## src/rtl/noc_pkg.sv

```systemverilog
// Shared NoC router definitions: port indices, flit type encoding and small
// helpers used by the per-direction output ports.
package noc_pkg;

    localparam int NUM_PORTS  = 5;
    localparam int PORT_IDX_W = $clog2(NUM_PORTS);

    localparam int DIR_W = 0;
    localparam int DIR_E = 1;
    localparam int DIR_S = 2;
    localparam int DIR_N = 3;
    localparam int DIR_L = 4;

    localparam int FLIT_TYPE_W = 2;

    typedef enum logic [FLIT_TYPE_W-1:0] {
        BODY   = 2'b00,
        TAIL   = 2'b01,
        HEAD   = 2'b10,
        SINGLE = 2'b11
    } flit_type_t;

    typedef enum logic {
        IDLE   = 1'b0,
        LOCKED = 1'b1
    } port_state_t;

    // The type field sits in the top two bits of a flit of any width.
    function automatic int flit_type_msb(input int flit_w);
        return flit_w - 1;
    endfunction

    function automatic int flit_type_lsb(input int flit_w);
        return flit_w - FLIT_TYPE_W;
    endfunction

    function automatic logic opens_packet(input flit_type_t t);
        return (t == HEAD) || (t == SINGLE);
    endfunction

    function automatic logic [PORT_IDX_W-1:0] onehot_to_idx(input logic [NUM_PORTS-1:0] v);
        logic [PORT_IDX_W-1:0] idx;
        idx = '0;
        for (int k = 0; k < NUM_PORTS; k++) begin
            if (v[k]) idx = PORT_IDX_W'(k);
        end
        return idx;
    endfunction

endpackage

```

## src/rtl/noc_credit_counter.sv

```systemverilog
// Downstream credit tracker: starts full, decrements per sent flit, increments
// per returned credit, and flags a credit returned while already full.
module noc_credit_counter #(
    parameter int MAX = 4,
    parameter int W   = $clog2(MAX + 1)
) (
    input  logic         clk,
    input  logic         rst,
    input  logic         inc,
    input  logic         dec,
    output logic [W-1:0] count,
    output logic         overflow
);

    assign overflow = inc && !dec && (count == W'(MAX));

    // NOTE: registers are updated with <= so every flop samples pre-edge values.
    always_ff @(posedge clk or posedge rst) begin
        if (rst) begin
            count <= W'(MAX);
        end else if (dec && !inc) begin
            count <= count - W'(1);
        end else if (inc && !dec && !overflow) begin
            count <= count + W'(1);
        end
    end

endmodule

```

## src/rtl/noc_output_port.sv

```systemverilog
// One router output direction: picks the turned input head, holds the output
// for a whole wormhole packet, and paces flits by downstream credits.
module noc_output_port
    import noc_pkg::*;
#(
    parameter  int FLIT_W  = 32,
    parameter  int CREDITS = 4,
    localparam int CNT_W   = $clog2(CREDITS + 1)
) (
    input  logic                        clk,
    input  logic                        rst,
    input  logic [NUM_PORTS-1:0]        turn_i,
    input  logic [NUM_PORTS-1:0]        req_i,
    input  logic [NUM_PORTS*FLIT_W-1:0] flit_i,
    output logic [NUM_PORTS-1:0]        pop_o,
    output logic [FLIT_W-1:0]           flit_o,
    output logic                        valid_o,
    input  logic                        credit_i,
    output logic                        locked_o,
    output logic                        err_o
);

    localparam int TYPE_MSB = flit_type_msb(FLIT_W);
    localparam int TYPE_LSB = flit_type_lsb(FLIT_W);

    port_state_t             state, next_state;
    logic [PORT_IDX_W-1:0]   lock_idx, next_lock_idx;
    logic [PORT_IDX_W-1:0]   sel_idx;
    logic [FLIT_W-1:0]       heads [NUM_PORTS];
    logic [FLIT_W-1:0]       sel_flit;
    flit_type_t              sel_type;
    logic                    grant;
    logic                    proto_err;
    logic [CNT_W-1:0]        credit_cnt;
    logic                    credit_avail;
    logic                    credit_err;

    always_comb begin
        for (int k = 0; k < NUM_PORTS; k++) begin
            heads[k] = flit_i[k*FLIT_W +: FLIT_W];
        end
    end

    // While locked only the owning input is considered; the turn is ignored.
    assign sel_idx      = (state == LOCKED) ? lock_idx : onehot_to_idx(turn_i);
    assign sel_flit     = heads[sel_idx];
    assign sel_type     = flit_type_t'(sel_flit[TYPE_MSB:TYPE_LSB]);
    assign credit_avail = (credit_cnt != '0);

    always_comb begin
        // NOTE: every output of this block gets a default first, so no path infers a latch.
        next_state    = state;
        next_lock_idx = lock_idx;
        grant         = 1'b0;
        proto_err     = 1'b0;
        case (state)
            IDLE: begin
                if ($countones(turn_i) > 1) begin
                    proto_err = 1'b1;
                end else if ((turn_i & req_i) != '0) begin
                    if (!opens_packet(sel_type)) begin
                        proto_err = 1'b1;
                    end else if (credit_avail) begin
                        grant = 1'b1;
                        if (sel_type == HEAD) begin
                            next_state    = LOCKED;
                            next_lock_idx = sel_idx;
                        end
                    end
                end
            end
            LOCKED: begin
                if (req_i[lock_idx]) begin
                    if (opens_packet(sel_type)) begin
                        proto_err = 1'b1;
                    end else if (credit_avail) begin
                        grant = 1'b1;
                        if (sel_type == TAIL) next_state = IDLE;
                    end
                end
            end
            default: next_state = IDLE;
        endcase
    end

    always_comb begin
        pop_o = '0;
        if (grant && !rst) pop_o[sel_idx] = 1'b1;
    end

    noc_credit_counter #(
        .MAX (CREDITS),
        .W   (CNT_W)
    ) u_credit (
        .clk      (clk),
        .rst      (rst),
        .inc      (credit_i),
        .dec      (grant),
        .count    (credit_cnt),
        .overflow (credit_err)
    );

    always_ff @(posedge clk or posedge rst) begin
        if (rst) begin
            state    <= IDLE;
            lock_idx <= '0;
            flit_o   <= '0;
            valid_o  <= 1'b0;
            err_o    <= 1'b0;
        end else begin
            state    <= next_state;
            lock_idx <= next_lock_idx;
            valid_o  <= grant;
            if (grant) flit_o <= sel_flit;
            if (proto_err || credit_err) err_o <= 1'b1;
        end
    end

    assign locked_o = (state == LOCKED);

endmodule

```

## config.mk

```make
export PLATFORM = asap7
export DESIGN_NAME = noc_output_port
export DESIGN_NICKNAME = d
export VERILOG_FILES = /design/src/rtl/noc_pkg.sv /design/src/rtl/noc_credit_counter.sv /design/src/rtl/noc_output_port.sv
export SDC_FILE = /design/constraint.sdc
export NUM_CORES = 1
export LEC_CHECK = 0
export ABC_AREA = 1
export BUFFER_PORTS_ARGS = -buffer_cell BUFx2_ASAP7_75t_R
export CORE_MARGIN = 2.5
export CORE_UTILIZATION = 44
export CORNER = TC
export CTS_BUF_LIST = BUFx2_ASAP7_75t_R BUFx4_ASAP7_75t_R BUFx8_ASAP7_75t_R
export CTS_CLUSTER_DIAMETER = 8
export DETAILED_ROUTE_END_ITERATION = 12
export PLACE_DENSITY = 0.81
export SYNTH_ARGS = -nofsm -noshare
export SYNTH_HDL_FRONTEND = slang
export SYNTH_SLANG_ARGS = --single-unit
```

## constraint.sdc

```tcl
# times in ps, capacitances in fF
create_clock -name clk -period 540 [get_ports clk]
set_clock_uncertainty 10 [all_clocks]
set_input_delay 135 -clock clk [delete_from_list [all_inputs] [get_ports clk]]
set_output_delay 135 -clock clk [all_outputs]
set_load 1 [all_outputs]
```

==> impl_metrics.env <==
export IMPL_status="complete, but fails checks"
export IMPL_violations="setup timing"
export IMPL_cts_path_max_buffers=2
export IMPL_syn_area_um2=51.29
export IMPL_die_area_um2=249.5
export IMPL_initialDrtViolationCount=203
export IMPL_path_cells="BUFx12f -> INVx5 -> FAx1 -> MAJx2 -> OR3x1 -> INVx1 -> NAND3x1 -> INVx1 -> OAI21x1 -> OAI21x1 -> AND4x1 -> BUFx3"
export IMPL_gp_congestion=0.5363
export IMPL_whs_path_depth=1
export IMPL_grt_pass1_vias=4958
export IMPL_drc=0
export IMPL_viasPerCell=6.825
export IMPL_port_buffers=212
export IMPL_cts_tree="built"
export IMPL_grt_first_pass_wirelength_um=2780
export IMPL_crit_fanout=7
export IMPL_maxSlewViolCount=0
export IMPL_p_leak_uw=0.05721
export IMPL_synth_seq_cells=41
export IMPL_end_kind="output pin"
export IMPL_overflow=0
export IMPL_clock_sinks=41
export IMPL_yosys_area_top_type="DFFASRHQNx1"
export IMPL_fmax_ghz=1.829
export IMPL_rows=39
export IMPL_cp_required_ps=395
export IMPL_io_pins=213
export IMPL_wl_m2_um=629
export IMPL_mostFrequentLayoutCell="BUFx2"
export IMPL_critPathLaunchType="primary input"
export IMPL_min_path_type="register to register"
export IMPL_timing_final_crit_share_pct=101.3
export IMPL_cts_buffers=5
export IMPL_yosys_warnings=1
export IMPL_die_w_um=15.80
export IMPL_synth_seq_area_share_pct=30.30
export IMPL_instances_no_fill=794
export IMPL_grt_usage_pct=8.826
export IMPL_core_um2=113.2
export IMPL_clock_latency_ps=58
export IMPL_setup_viol=5
export IMPL_syn_to_final_growth_pct=42.95
export IMPL_place_hpwl_um=1598
export IMPL_crit_type="primary input to output pin"
export IMPL_setup_slack_ps=-6.841
export IMPL_synth_avg_cell_area_um2=0.1140
export IMPL_grt_max_degree=43
export IMPL_initial_core_util_pct=45.33
export IMPL_peakVddDrop_mv=5.286
export IMPL_route_m4_wl_um=392
export IMPL_post_drt_wl_per_cell_um=2.432
export IMPL_worst_pin_slew_ps=117.4
export IMPL_critPathTopFamily="simple AND/OR/NAND/NOR gates"
export IMPL_htree_levels=2
export IMPL_synth_top_area_share_pct=30.30
export IMPL_synth_cell_types=27
export IMPL_numPlacedInstances=781
export IMPL_postRouteAntennaNets=0
export IMPL_reg2regPathDepth=13
export IMPL_root_buffer="BUFx4"
export IMPL_nets=889
export IMPL_antenna_cells=0
export IMPL_dr_wl_m3_um=754
export IMPL_path_clk_slew_ps=26
export IMPL_cap_violations=0
export IMPL_vias=5419
export IMPL_first_pass_iters=4
export IMPL_syn_inst=450
export IMPL_p_per_area_nw_per_um2=10600
export IMPL_final_cell_mix="BUFx2 (205), AND3x1 (70), AO21x1 (66)"
export IMPL_die_y_um=15.80
export IMPL_slowest_stage="FAx1"
export IMPL_period_minus_slack_ps=546.8
export IMPL_rsz0062_at_grt="yes"
export IMPL_synth_area_leaders="DFFASRHQNx1 (30%), AND3x1 (12%), AO21x1 (11%), NOR2x1 (8.0%), AO32x1 (6.8%)"
export IMPL_max_slew_margin_pct=63.30
export IMPL_critPathBufInv=5
export IMPL_arrival_ps=402
export IMPL_fillers=636
export IMPL_cp_slowest_stage_delay_ps=41
export IMPL_drive_above_1_share_pct=38.55
export IMPL_drt_total_wl_um=1931
export IMPL_hold_viol=0
export IMPL_cp_depth=12
export IMPL_hold_slack_ps=58.27
-- state kept, by name (all words and copies together), names as in the netlist --
register and cells:
locked_o 1, u_credit.count 3, valid_o 1, lock_idx 3, flit_o 32, err_o 1
-- per-layer routing --
metal	global-route usage (%)	share of wire, %	vias to the layer above
M1	-	-	2044
M2	18.19	33	2768
M3	14.51	39	506
M4	7.215	20	101
M5	4.178	8.1	0
M6	0	0	0
M7	0	0	-
-- stage by stage --
step / worst slack (ps) / TNS [ps] / utilization (%) / area, um^2 / power (uW)
floorplan: 1.188 / 0 / - / 53.13 / 595.1
global placement: -25.42 / -107.2 / 62.90 / 71.18 / 704.0
detailed placement: -36.09 / -177.5 / 62.90 / 71.18 / 710.6
CTS: -13.31 / -35.54 / 64.71 / 73.22 / 774.5
global route: -17.73 / -55.27 / 64.80 / 73.32 / 808.3
finish: -6.841 / -12.00 / 64.80 / 73.32 / 777.2
-- path summary, 6_finish.rpt --
| path | from | endpoint | slack (ps) |
|---|---|---|---|
| max | turn_i[1] | pop_o[2] | -7 |
| min | u_credit.count[1]$_DFFE_PP0P_ | u_credit.count[1]$_DFFE_PP0P_ | 58 |
| max reg2reg | lock_idx[1]$_DFFE_PP0P_ | u_credit.count[0]$_DFFE_PP0P_ | 55 |
| min reg2reg | u_credit.count[1]$_DFFE_PP0P_ | u_credit.count[1]$_DFFE_PP0P_ | 58 |
| max in group asynchronous | rst | flit_o[9]$_DFFE_PP0P_ | 347 |
| min in group asynchronous | rst | flit_o[31]$_DFFE_PP0P_ | 78 |
-- logic make-up (layout without fill, tap and decap cells) --
| kind of cell | after synthesis | after routing | share of synthesized area, % |
|---|---|---|---|
| compound gates | 124 | 124 | 24.45 |
| fa+ha+maj | 2 | 2 | 0.6538 |
| simple gates | 184 | 184 | 33.12 |
| other cells | 1 | 41 | 0.08528 |
| xor+xnor | 2 | 2 | 0.6254 |
| buf+inv | 96 | 322 | 10.77 |
| flops | 41 | 41 | 30.30 |
-- final cells by class --
type / instances / area (um^2) / share of cell area [%]
multi-input combinational: 312 / 30.18 / 41.16
timing repair buffer: 252 / 19.74 / 26.92
sequential: 41 / 15.54 / 21.20
inverter: 62 / 2.960 / 4.037
tap: 78 / 2.274 / 3.102
tie: 41 / 1.793 / 2.446
clock buffer: 7 / 0.7582 / 1.034
clock inverter: 1 / 0.07290 / 0.09942
-- Yosys cell counts --
cell type	instances
TIEHIx1	1
FAx1	1
XOR2x2	2
MAJx2	1
INVx5	1
AND2x2	2
AO22x1	1
NOR2x2	1
OAI21x1	13
BUFx6f	3
AO21x1	66
AO32x1	30
INVx1	61
AND4x1	3
OR3x1	32
BUFx2	27
NAND2x2	1
NAND2x1	18
BUFx3	4
NOR2x1	47
AOI21x1	10
DFFASRHQNx1	41
NOR3x1	1
OAI22x1	1
OA21x2	3
NAND3x1	9
AND3x1	70
-- power breakdown --
part,switching [uW],leakage [uW],internal (uW)
registers,34.4,0.00690,144
clock network,30.4,0.000981,25.5
logic,282,0.0493,260
total,347,0.0572,430
-- repair_timing --
item,CTS,global route
setup buffers,4,1
pin swaps,9,2
cloned,0,0
resized for setup,28,2
setup endpoints to repair,5,5
hold buffers,0,0
(Power assumes the default switching activity.)
